==> src/rtl/nasti_read_arbiter.sv <==
// rtl/nasti_read_arbiter.sv - N-to-1 NASTI read arbiter, one burst outstanding, R routed by grant.
// Define NASTI_RD_ARB_FIXED_PRIO_EN for fixed lowest-index-wins priority; default is round-robin.
module nasti_read_arbiter #(
  parameter int N_MASTER   = 2,
  parameter int ID_WIDTH   = 2,
  parameter int ADDR_WIDTH = 32,
  parameter int DATA_WIDTH = 64,
  parameter int USER_WIDTH = 1
) (
  input  logic                           clk,
  input  logic                           rstn,
  input  logic [N_MASTER*ID_WIDTH-1:0]   m_ar_id_i,
  input  logic [N_MASTER*ADDR_WIDTH-1:0] m_ar_addr_i,
  input  logic [N_MASTER*8-1:0]          m_ar_len_i,
  input  logic [N_MASTER*3-1:0]          m_ar_size_i,
  input  logic [N_MASTER*2-1:0]          m_ar_burst_i,
  input  logic [N_MASTER-1:0]            m_ar_lock_i,
  input  logic [N_MASTER*4-1:0]          m_ar_cache_i,
  input  logic [N_MASTER*3-1:0]          m_ar_prot_i,
  input  logic [N_MASTER*4-1:0]          m_ar_qos_i,
  input  logic [N_MASTER*4-1:0]          m_ar_region_i,
  input  logic [N_MASTER*USER_WIDTH-1:0] m_ar_user_i,
  input  logic [N_MASTER-1:0]            m_ar_valid_i,
  output logic [N_MASTER-1:0]            m_ar_ready_o,
  output logic [N_MASTER*ID_WIDTH-1:0]   m_r_id_o,
  output logic [N_MASTER*DATA_WIDTH-1:0] m_r_data_o,
  output logic [N_MASTER*2-1:0]          m_r_resp_o,
  output logic [N_MASTER-1:0]            m_r_last_o,
  output logic [N_MASTER*USER_WIDTH-1:0] m_r_user_o,
  output logic [N_MASTER-1:0]            m_r_valid_o,
  input  logic [N_MASTER-1:0]            m_r_ready_i,
  output logic [ID_WIDTH-1:0]            s_ar_id_o,
  output logic [ADDR_WIDTH-1:0]          s_ar_addr_o,
  output logic [7:0]                     s_ar_len_o,
  output logic [2:0]                     s_ar_size_o,
  output logic [1:0]                     s_ar_burst_o,
  output logic                           s_ar_lock_o,
  output logic [3:0]                     s_ar_cache_o,
  output logic [2:0]                     s_ar_prot_o,
  output logic [3:0]                     s_ar_qos_o,
  output logic [3:0]                     s_ar_region_o,
  output logic [USER_WIDTH-1:0]          s_ar_user_o,
  output logic                           s_ar_valid_o,
  input  logic                           s_ar_ready_i,
  input  logic [ID_WIDTH-1:0]            s_r_id_i,
  input  logic [DATA_WIDTH-1:0]          s_r_data_i,
  input  logic [1:0]                     s_r_resp_i,
  input  logic                           s_r_last_i,
  input  logic [USER_WIDTH-1:0]          s_r_user_i,
  input  logic                           s_r_valid_i,
  output logic                           s_r_ready_o
);

  localparam int GW    = (N_MASTER > 1) ? $clog2(N_MASTER) : 1;
  localparam int REQ_W = ID_WIDTH + ADDR_WIDTH + 8 + 3 + 2 + 1 + 4 + 3 + 4 + 4 + USER_WIDTH;

  typedef enum logic [1:0] {S_IDLE, S_AR, S_R} state_t;

  state_t            state_q, state_d;
  logic [GW-1:0]     ptr_q, ptr_d, grant_q, grant_d;
  logic [GW-1:0]     winner, hi_idx, lo_idx;
  logic              hi_found, any_valid;
  logic [REQ_W-1:0]  req_q, req_d;
  logic [REQ_W-1:0]  req_vec [N_MASTER];
  logic [N_MASTER-1:0] r_sel;

  for (genvar i = 0; i < N_MASTER; i++) begin : g_port
    assign req_vec[i] = {m_ar_id_i[i*ID_WIDTH +: ID_WIDTH], m_ar_addr_i[i*ADDR_WIDTH +: ADDR_WIDTH],
                         m_ar_len_i[i*8 +: 8], m_ar_size_i[i*3 +: 3], m_ar_burst_i[i*2 +: 2],
                         m_ar_lock_i[i], m_ar_cache_i[i*4 +: 4], m_ar_prot_i[i*3 +: 3],
                         m_ar_qos_i[i*4 +: 4], m_ar_region_i[i*4 +: 4],
                         m_ar_user_i[i*USER_WIDTH +: USER_WIDTH]};
    assign m_ar_ready_o[i] = (state_q == S_IDLE) && any_valid && (winner == GW'(i));
    assign r_sel[i]        = (state_q == S_R) && (grant_q == GW'(i));
    assign m_r_valid_o[i]  = r_sel[i] && s_r_valid_i;
    assign m_r_id_o[i*ID_WIDTH +: ID_WIDTH]         = r_sel[i] ? s_r_id_i   : '0;
    assign m_r_data_o[i*DATA_WIDTH +: DATA_WIDTH]   = r_sel[i] ? s_r_data_i : '0;
    assign m_r_resp_o[i*2 +: 2]                     = r_sel[i] ? s_r_resp_i : '0;
    assign m_r_last_o[i]                            = r_sel[i] && s_r_last_i;
    assign m_r_user_o[i*USER_WIDTH +: USER_WIDTH]   = r_sel[i] ? s_r_user_i : '0;
  end

  assign {s_ar_id_o, s_ar_addr_o, s_ar_len_o, s_ar_size_o, s_ar_burst_o, s_ar_lock_o,
          s_ar_cache_o, s_ar_prot_o, s_ar_qos_o, s_ar_region_o, s_ar_user_o} = req_q;
  assign s_ar_valid_o = (state_q == S_AR);
  assign s_r_ready_o  = |(r_sel & m_r_ready_i);

  // Lowest valid index at/above the pointer wins; otherwise wrap to lowest valid overall.
  always_comb begin
    hi_found  = 1'b0;
    any_valid = 1'b0;
    hi_idx    = '0;
    lo_idx    = '0;
    for (int i = N_MASTER - 1; i >= 0; i--) begin
      if (m_ar_valid_i[i]) begin
        lo_idx    = GW'(i);
        any_valid = 1'b1;
        if (GW'(i) >= ptr_q) begin
          hi_idx   = GW'(i);
          hi_found = 1'b1;
        end
      end
    end
    winner = hi_found ? hi_idx : lo_idx;
  end

  always_comb begin
    state_d = state_q;
    ptr_d   = ptr_q;
    grant_d = grant_q;
    req_d   = req_q;
    case (state_q)
      S_IDLE: if (any_valid) begin
        state_d = S_AR;
        grant_d = winner;
        req_d   = req_vec[winner];
`ifdef NASTI_RD_ARB_FIXED_PRIO_EN
        ptr_d   = '0;
`else
        ptr_d   = (winner == GW'(N_MASTER - 1)) ? '0 : winner + 1'b1;
`endif
      end
      S_AR:    if (s_ar_ready_i) state_d = S_R;
      S_R:     if (s_r_valid_i && s_r_ready_o && s_r_last_i) state_d = S_IDLE;
      default: state_d = S_IDLE;
    endcase
  end

  always_ff @(posedge clk or negedge rstn) begin
    if (!rstn) begin
      state_q <= S_IDLE;
      ptr_q   <= '0;
      grant_q <= '0;
      req_q   <= '0;
    end else begin
      state_q <= state_d;
      ptr_q   <= ptr_d;
      grant_q <= grant_d;
      req_q   <= req_d;
    end
  end

endmodule

==> config.mk <==
export PLATFORM = ihp-sg13g2
export DESIGN_NAME = nasti_read_arbiter
export DESIGN_NICKNAME = d
export VERILOG_FILES = /design/src/rtl/nasti_read_arbiter.sv
export SDC_FILE = /design/constraint.sdc
export NUM_CORES = 1
export LEC_CHECK = 0
export BUFFER_PORTS_ARGS = -buffer_cell sg13g2_buf_2
export CAP_MARGIN = 15
export CELL_PAD_IN_SITES_DETAIL_PLACEMENT = 1
export CELL_PAD_IN_SITES_GLOBAL_PLACEMENT = 2
export CORE_ASPECT_RATIO = 0.6
export CORE_MARGIN = 24
export CORE_UTILIZATION = 24
export DETAILED_ROUTE_END_ITERATION = 8
export GPL_TIMING_DRIVEN = 0
export PLACE_DENSITY_LB_ADDON = 0.1
export SYNTH_ARGS = -nofsm -noshare
export SYNTH_HDL_FRONTEND = slang
export SYNTH_SLANG_ARGS = --single-unit
==> constraint.sdc <==
create_clock -name clk -period 1.34 [get_ports clk]
set_input_delay 0.268 -clock clk [delete_from_list [all_inputs] [get_ports clk]]
set_output_delay 0.268 -clock clk [all_outputs]
set_load 0.005 [all_outputs]
==> results of run 1 <==
## Yosys cell counts (all sizes together)
library cell  instances
buf                  75
and3                  2
a21oi                 1
nand2                 2
and2                145
nand3                64
nor2b                 3
nand4               128
or2                   1
a221oi                1
o21ai                64
a21o                  2
dfrbpq               68
nand2b                3
nor2                  2
mux2                  1
## through the flow
stage,TNS [ps],power (mW)
final,-11230,14.82
after global routing,-24510,15.65
after CTS,-15540,14.78
after detailed placement,-10120,11.09
after global placement,-10270,10.73
after floorplan,0,7.919
## power by group
part	total, mW	internal (mW)	switching (mW)
sequential	4.47	4.12	0.350
combinational	7.72	4.37	3.35
clock	2.63	1.81	0.821
## logic make-up after synthesis
logic type | Yosys count | share of synthesized area (%)
buffers and inverters | 75 | 16.36
muxes | 1 | 0.2048
DFF | 68 | 37.59
AOI/OAI and AO/OA | 68 | 7.105
and+or+nand+nor | 350 | 38.74
## tightest hold or removal path, delay by kind of cell
kind                   cells  cell delay [ps]
buffers and inverters      1               60
and+or+nand+nor            2               90
## how the worst max path moves through the flow
stage	slack (ps)	startpoint	cells after the start	end
after floorplan	310	state_q[1]$_DFFE_PN0P_	5	m_r_data_o[0]
after global placement	-200	rstn	1	req_q[58]$_DFFE_PN0P_
after detailed placement	-260	state_q[1]$_DFFE_PN0P_	8	req_q[54]$_DFFE_PN0P_
after CTS	-150	state_q[1]$_DFFE_PN0P_	7	m_r_data_o[37]
after global routing	-210	state_q[1]$_DFFE_PN0P_	7	m_r_data_o[37]
final	-120	state_q[1]$_DFFE_PN0P_	7	m_r_data_o[0]
## layer usage
layer   up-vias  routed length [µm]  global-route usage, %
Metal1     3165                   -                      -
Metal2     3121               25260                  24.34
Metal3       55               20560                  16.55
Metal4        0                 385                      0
Metal5        -                   0                      0
## repair_timing
action | 4_1_cts | 5_1_grt
setup buffers | 9 | 5
endpoints found under the setup margin | 197 | 151
gates resized for setup | 85 | 16
pin swaps | 107 | 36
## state kept, by name, indices dropped and copies added (netlist names)
| name | flops |
|---|---|
| req_q | 64 |
| grant_q | 1 |
| ptr_q | 1 |
| state_q | 2 |
## layout make-up
cell class	instances	area share (%)
buffer	75	10.82
multi-input combinational	419	27.05
sequential	68	22.09
timing repair buffer	509	34.64
clock buffer	17	4.965
clock inverter	12	0.4327
==> results.json, run 1 <==
{
  "maxCapViolations": 0,
  "insertedDiodeCount": 0,
  "worst_pin_slew_ps": 278.8,
  "arrival_ps": 1190,
  "antenna_found_initial": 0,
  "synth_top_area_cell": "dfrbpq_1",
  "avgRoutedWirePerCell_um": 42.01,
  "grt_overflow": 0,
  "cts_buffers": 17,
  "avgSynthCellArea_um2": 15.77,
  "num_rows": 38,
  "via_count": 6341,
  "layout.nets": 1296,
  "hp-class": "input port to flip-flop",
  "cpLargestDelayFamily": "simple AND/OR/NAND/NOR gates",
  "io_buffers": 413,
  "die_h_um": 196.8,
  "drive_above_1_share_pct": 49.27,
  "path_max_fanout": 8,
  "multi_input_area_mm2": 0.004082,
  "skew_ps": 5.144,
  "worstHoldStart": "m_ar_region_i[7]",
  "cts_hold_buffers": 0,
  "tap_cells": 0,
  "die_area_mm2": 0.05828,
  "regArea_mm2": 0.003335,
  "whs_endpoint": "req_q[4]$_DFFE_PN0P_",
  "reg2reg_depth": 10,
  "clk_path_buf_depth": 2,
  "synthCells": 562,
  "yosys_warnings": 1,
  "violations": "fanout limit, setup timing",
  "syn_to_final_growth_pct": 70.33,
  "min_period_ps": 1460,
  "layout_commonest_cell": "buf_2",
  "drtPass1Iterations": 4,
  "rsz0062_at_grt": "yes",
  "postSynthNetCount": 768,
  "path_buf_inv": 4,
  "cts_root_buf": "buf_8",
  "placed_area_mm2": 0.01320,
  "reg2reg_slack_ps": 60,
  "pre_cts_ws_ps": -259.8,
  "synth.top_cells.by_area": "dfrbpq_1, nand4_1, and2_1, buf_8, nand3_1",
  "finalInstanceArea_mm2": 0.01509,
  "post_layout_nonfiller_instances": 1100,
  "setup.worst_path.start_class": "flip-flop",
  "ys_types": 23,
  "grt_pass1_vias": 7117,
  "crit_type": "flip-flop to output pin",
  "dp_cells": 1057,
  "syn_area_mm2": 0.008862,
  "hpwl_mm": 39.98,
  "die_x_um": 296.1,
  "reg2reg_from": "state_q[1]$_DFFE_PN0P_",
  "max_stage_delay_ps": 180,
  "ys_seq_elements": 68,
  "setup_slack_ps": -120.0,
  "cp_slowest_cell": "dfrbpq_2",
  "route.final.wire_length_mm": 46.21,
  "htree_levels": 4,
  "clk_pin_slew_ps": 30,
  "place_congestion": 0.6091,
  "critical_path.most_common_cell": "buf_16",
  "start_util_pct": 24.91,
  "end_kind": "output pin",
  "max_freq_ghz": 0.6849,
  "worst_hold_slack_ps": 165.0,
  "setup_violations": 142,
  "drc_errors": 0,
  "r2r_end": "req_q[54]$_DFFE_PN0P_",
  "hold_depth": 3,
  "grt_pass1_wl_mm": 63.37,
  "status": "finished with violations",
  "max-vdd-ir-drop_v": 0.02047,
  "final_util_pct": 42.43,
  "final_antenna_net_count": 0,
  "drv_fanout": 1,
  "cp.required_ps": 1070,
  "final_max_slew_viol_count": 0,
  "worstPathCellList": "nor2b_2 -> nor2b_2 -> buf_16 -> buf_16 -> buf_16 -> and2_1 -> buf_8",
  "slew_headroom_pct": 88.88,
  "drtIter0Drc": 270,
  "period_share_pct": 109.0,
  "cts_tree": "built",
  "cts.sinks": 68,
  "leakagePower_nw": 1334,
  "fillCellCount": 2555,
  "yosysTopAreaCellShare_pct": 37.59,
  "layout_common_cells": "buf_2, and2_1, nand4_1, buf_1, dfrbpq_1",
  "core_area_mm2": 0.03558,
  "clk_latency_ps": 290,
  "p_per_area_mw_per_mm2": 982.0,
  "grt_start_max_net_pins": 17,
  "io_pins": 416,
  "vias_per_cell": 5.765,
  "finalHoldViolations": 0,
  "grt_use_total_pct": 10.02,
  "yosysSeqAreaShare_pct": 37.59
}
(Power assumes the default switching activity.)
==> inputs of run 2 (changes only) <==
CORE_ASPECT_RATIO = 1.4   (was 0.6)
==> run 2 against run 1 <==
The run still ends with fanout limit, setup timing unresolved. Largest cell class unchanged. Sequential share of layout area hardly changed. Combinational power is 0.8% lower. Final area is 0.18% higher. Fmax is 1.2% lower. Flip-flop and latch count stayed put. Critical path depth stayed put. Clock skew is 2.1 ps lower. Worst setup slack worse by 17 ps. Global-route usage hardly changed. Total power is 0.45% lower. Clock power hardly changed. Worst hold slack worse by 2.9 ps. Critical endpoint is now m_r_data_o[58].
==> results.json, run 2 (synthesized netlist as in run 1, its figures left out) <==
{
  "cts_tree": "built",
  "slew_headroom_pct": 88.11,
  "insertedDiodeCount": 0,
  "via_count": 6232,
  "clk_pin_slew_ps": 30,
  "crit_type": "flip-flop to output pin",
  "io_buffers": 413,
  "arrival_ps": 1210,
  "rsz0062_at_grt": "yes",
  "final_max_slew_viol_count": 0,
  "largest-register": "req_q",
  "period_share_pct": 110.2,
  "place_congestion": 0.6418,
  "cpLargestDelayFamily": "simple AND/OR/NAND/NOR gates",
  "io_pins": 416,
  "path_max_fanout": 8,
  "cts.sinks": 68,
  "antenna_found_initial": 0,
  "avgRoutedWirePerCell_um": 40.16,
  "htree_levels": 4,
  "use_metal2_pct": 22.29,
  "hpwl_mm": 37.66,
  "worst_pin_slew_ps": 298.2,
  "clk_path_buf_depth": 2,
  "violations": "fanout limit, setup timing",
  "worst_hold_slack_ps": 162.1,
  "drtPass1Iterations": 4,
  "grt_start_max_net_pins": 17,
  "layout.nets": 1300,
  "finalHoldViolations": 0,
  "setup.worst_path.start_class": "flip-flop",
  "route.final.wire_length_mm": 44.34,
  "leakagePower_nw": 1368,
  "status": "finished with violations",
  "drv_fanout": 1,
  "worstPathCellList": "nor2b_2 -> nor2b_2 -> buf_16 -> buf_16 -> buf_16 -> and2_2 -> buf_2",
  "vias_per_cell": 5.645,
  "num_rows": 59,
  "grt_overflow": 0,
  "cp.required_ps": 1070,
  "drtIter0Drc": 300,
  "finalInstanceArea_mm2": 0.01512,
  "skew_ps": 3.040,
  "cts_buffers": 17,
  "die_x_um": 210.4,
  "drive_above_1_share_pct": 49.18,
  "fillCellCount": 2638,
  "busiest_layer": "Metal2",
  "power_mw": 14.76,
  "start_util_pct": 24.49,
  "max_stage_delay_ps": 190,
  "layout_commonest_cell": "buf_2",
  "setup_slack_ps": -137.3,
  "critical_path.most_common_cell": "buf_16",
  "cts_root_buf": "buf_8",
  "p_per_area_mw_per_mm2": 975.8,
  "core_area_mm2": 0.03618,
  "grt_pass1_wl_mm": 61.69,
  "hp-class": "input port to flip-flop",
  "final_antenna_net_count": 0,
  "setup_violations": 144,
  "grt_util_metal3_pct": 17.96,
  "maxCapViolations": 0,
  "clk_latency_ps": 300,
  "grt_use_total_pct": 9.985,
  "max-vdd-ir-drop_v": 0.01032,
  "syn_to_final_growth_pct": 70.64,
  "use_metal4_pct": 0.05238,
  "die_area_mm2": 0.05794,
  "min_period_ps": 1477,
  "tap_cells": 0,
  "top_regs": "req_q x64, state_q x2",
  "largest_reg_flops": 64,
  "max_freq_ghz": 0.6769,
  "grt_pass1_vias": 7161,
  "drc_errors": 0,
  "die_h_um": 275.4,
  "layout_common_cells": "buf_2, and2_1, nand4_1, buf_1, dfrbpq_1",
  "placed_area_mm2": 0.01320,
  "path_buf_inv": 4,
  "end_kind": "output pin",
  "cp_slowest_cell": "dfrbpq_2"
}
## run 2: cell count changes in the layout (fill, tap and decap cells not counted), sizes merged
| cell | before | now |
|---|---|---|
| buf | 601 | 605 |
## run 2: worst reg2reg max path: cells and delay by family, from the launching register on
family                 cells  stage delay (ps)
AOI/OAI and AO/OA          1              150
buffers and inverters      5              480
DFF                        1              180
and+or+nand+nor            2              260
## run 2: per-layer routing
layer	vias to the layer above	share of wire (%)	routed length (µm)
Metal5	-	0	0
Metal4	0	0.74	326
Metal3	65	52	22950
Metal2	2996	48	21060
Metal1	3171	-	-
## run 2: per-stage QoR
stage          worst slack, ps  cells  util (%)  TNS [ps]
2_1_floorplan            313.7    562         -         0
3_3_place_gp            -170.0    975     34.85     -9056
3_5_place_dp            -262.7   1056     36.47    -10280
4_1_cts                 -176.9   1098     41.47    -17590
5_1_grt                 -224.8   1104     41.79    -24250
6_report                -137.3   1104     41.79    -11940
## run 2: final cells by class
cell class | instances | area [µm²] | share of cell area [%]
Timing Repair Buffer | 513 | 5251 | 34.73
Buffer | 75 | 1633 | 10.80
Clock inverter | 12 | 65.32 | 0.4320
Sequential cell | 68 | 3337 | 22.07
Clock buffer | 17 | 749.3 | 4.956
Multi-Input combinational cell | 419 | 4086 | 27.02
## run 2: report_power, final
part           internal [mW]  total (mW)  switching [mW]
registers               4.12        4.45           0.327
logic                   4.37        7.66            3.29
clock network           1.81        2.64           0.831
total                   10.3        14.8            4.45
## run 2: what timing repair did
| action | 4_1_cts | 5_1_grt |
|---|---|---|
| setup buffers | 14 | 6 |
| endpoints found under the setup margin | 198 | 170 |
| hold buffers | 0 | 0 |
| resized for setup | 92 | 11 |
| cloned | 0 | 0 |
| pin swaps | 126 | 13 |
## run 2: worst paths after layout
path / slack, ps / endpoint / start / depth (start not counted)
setup / recovery: -140 / m_r_data_o[58] / state_q[1]$_DFFE_PN0P_ / 7
hold / removal: 160 / req_q[30]$_DFFE_PN0P_ / m_ar_addr_i[32] / 3
setup reg to reg: 120 / req_q[16]$_DFFE_PN0P_ / state_q[1]$_DFFE_PN0P_ / 8
hold reg to reg: 320 / req_q[0]$_DFFE_PN0P_ / req_q[0]$_DFFE_PN0P_ / 2
max in group asynchronous: 350 / req_q[2]$_DFFE_PN0P_ / rstn / 4
min in group asynchronous: 350 / req_q[60]$_DFFE_PN0P_ / rstn / 2
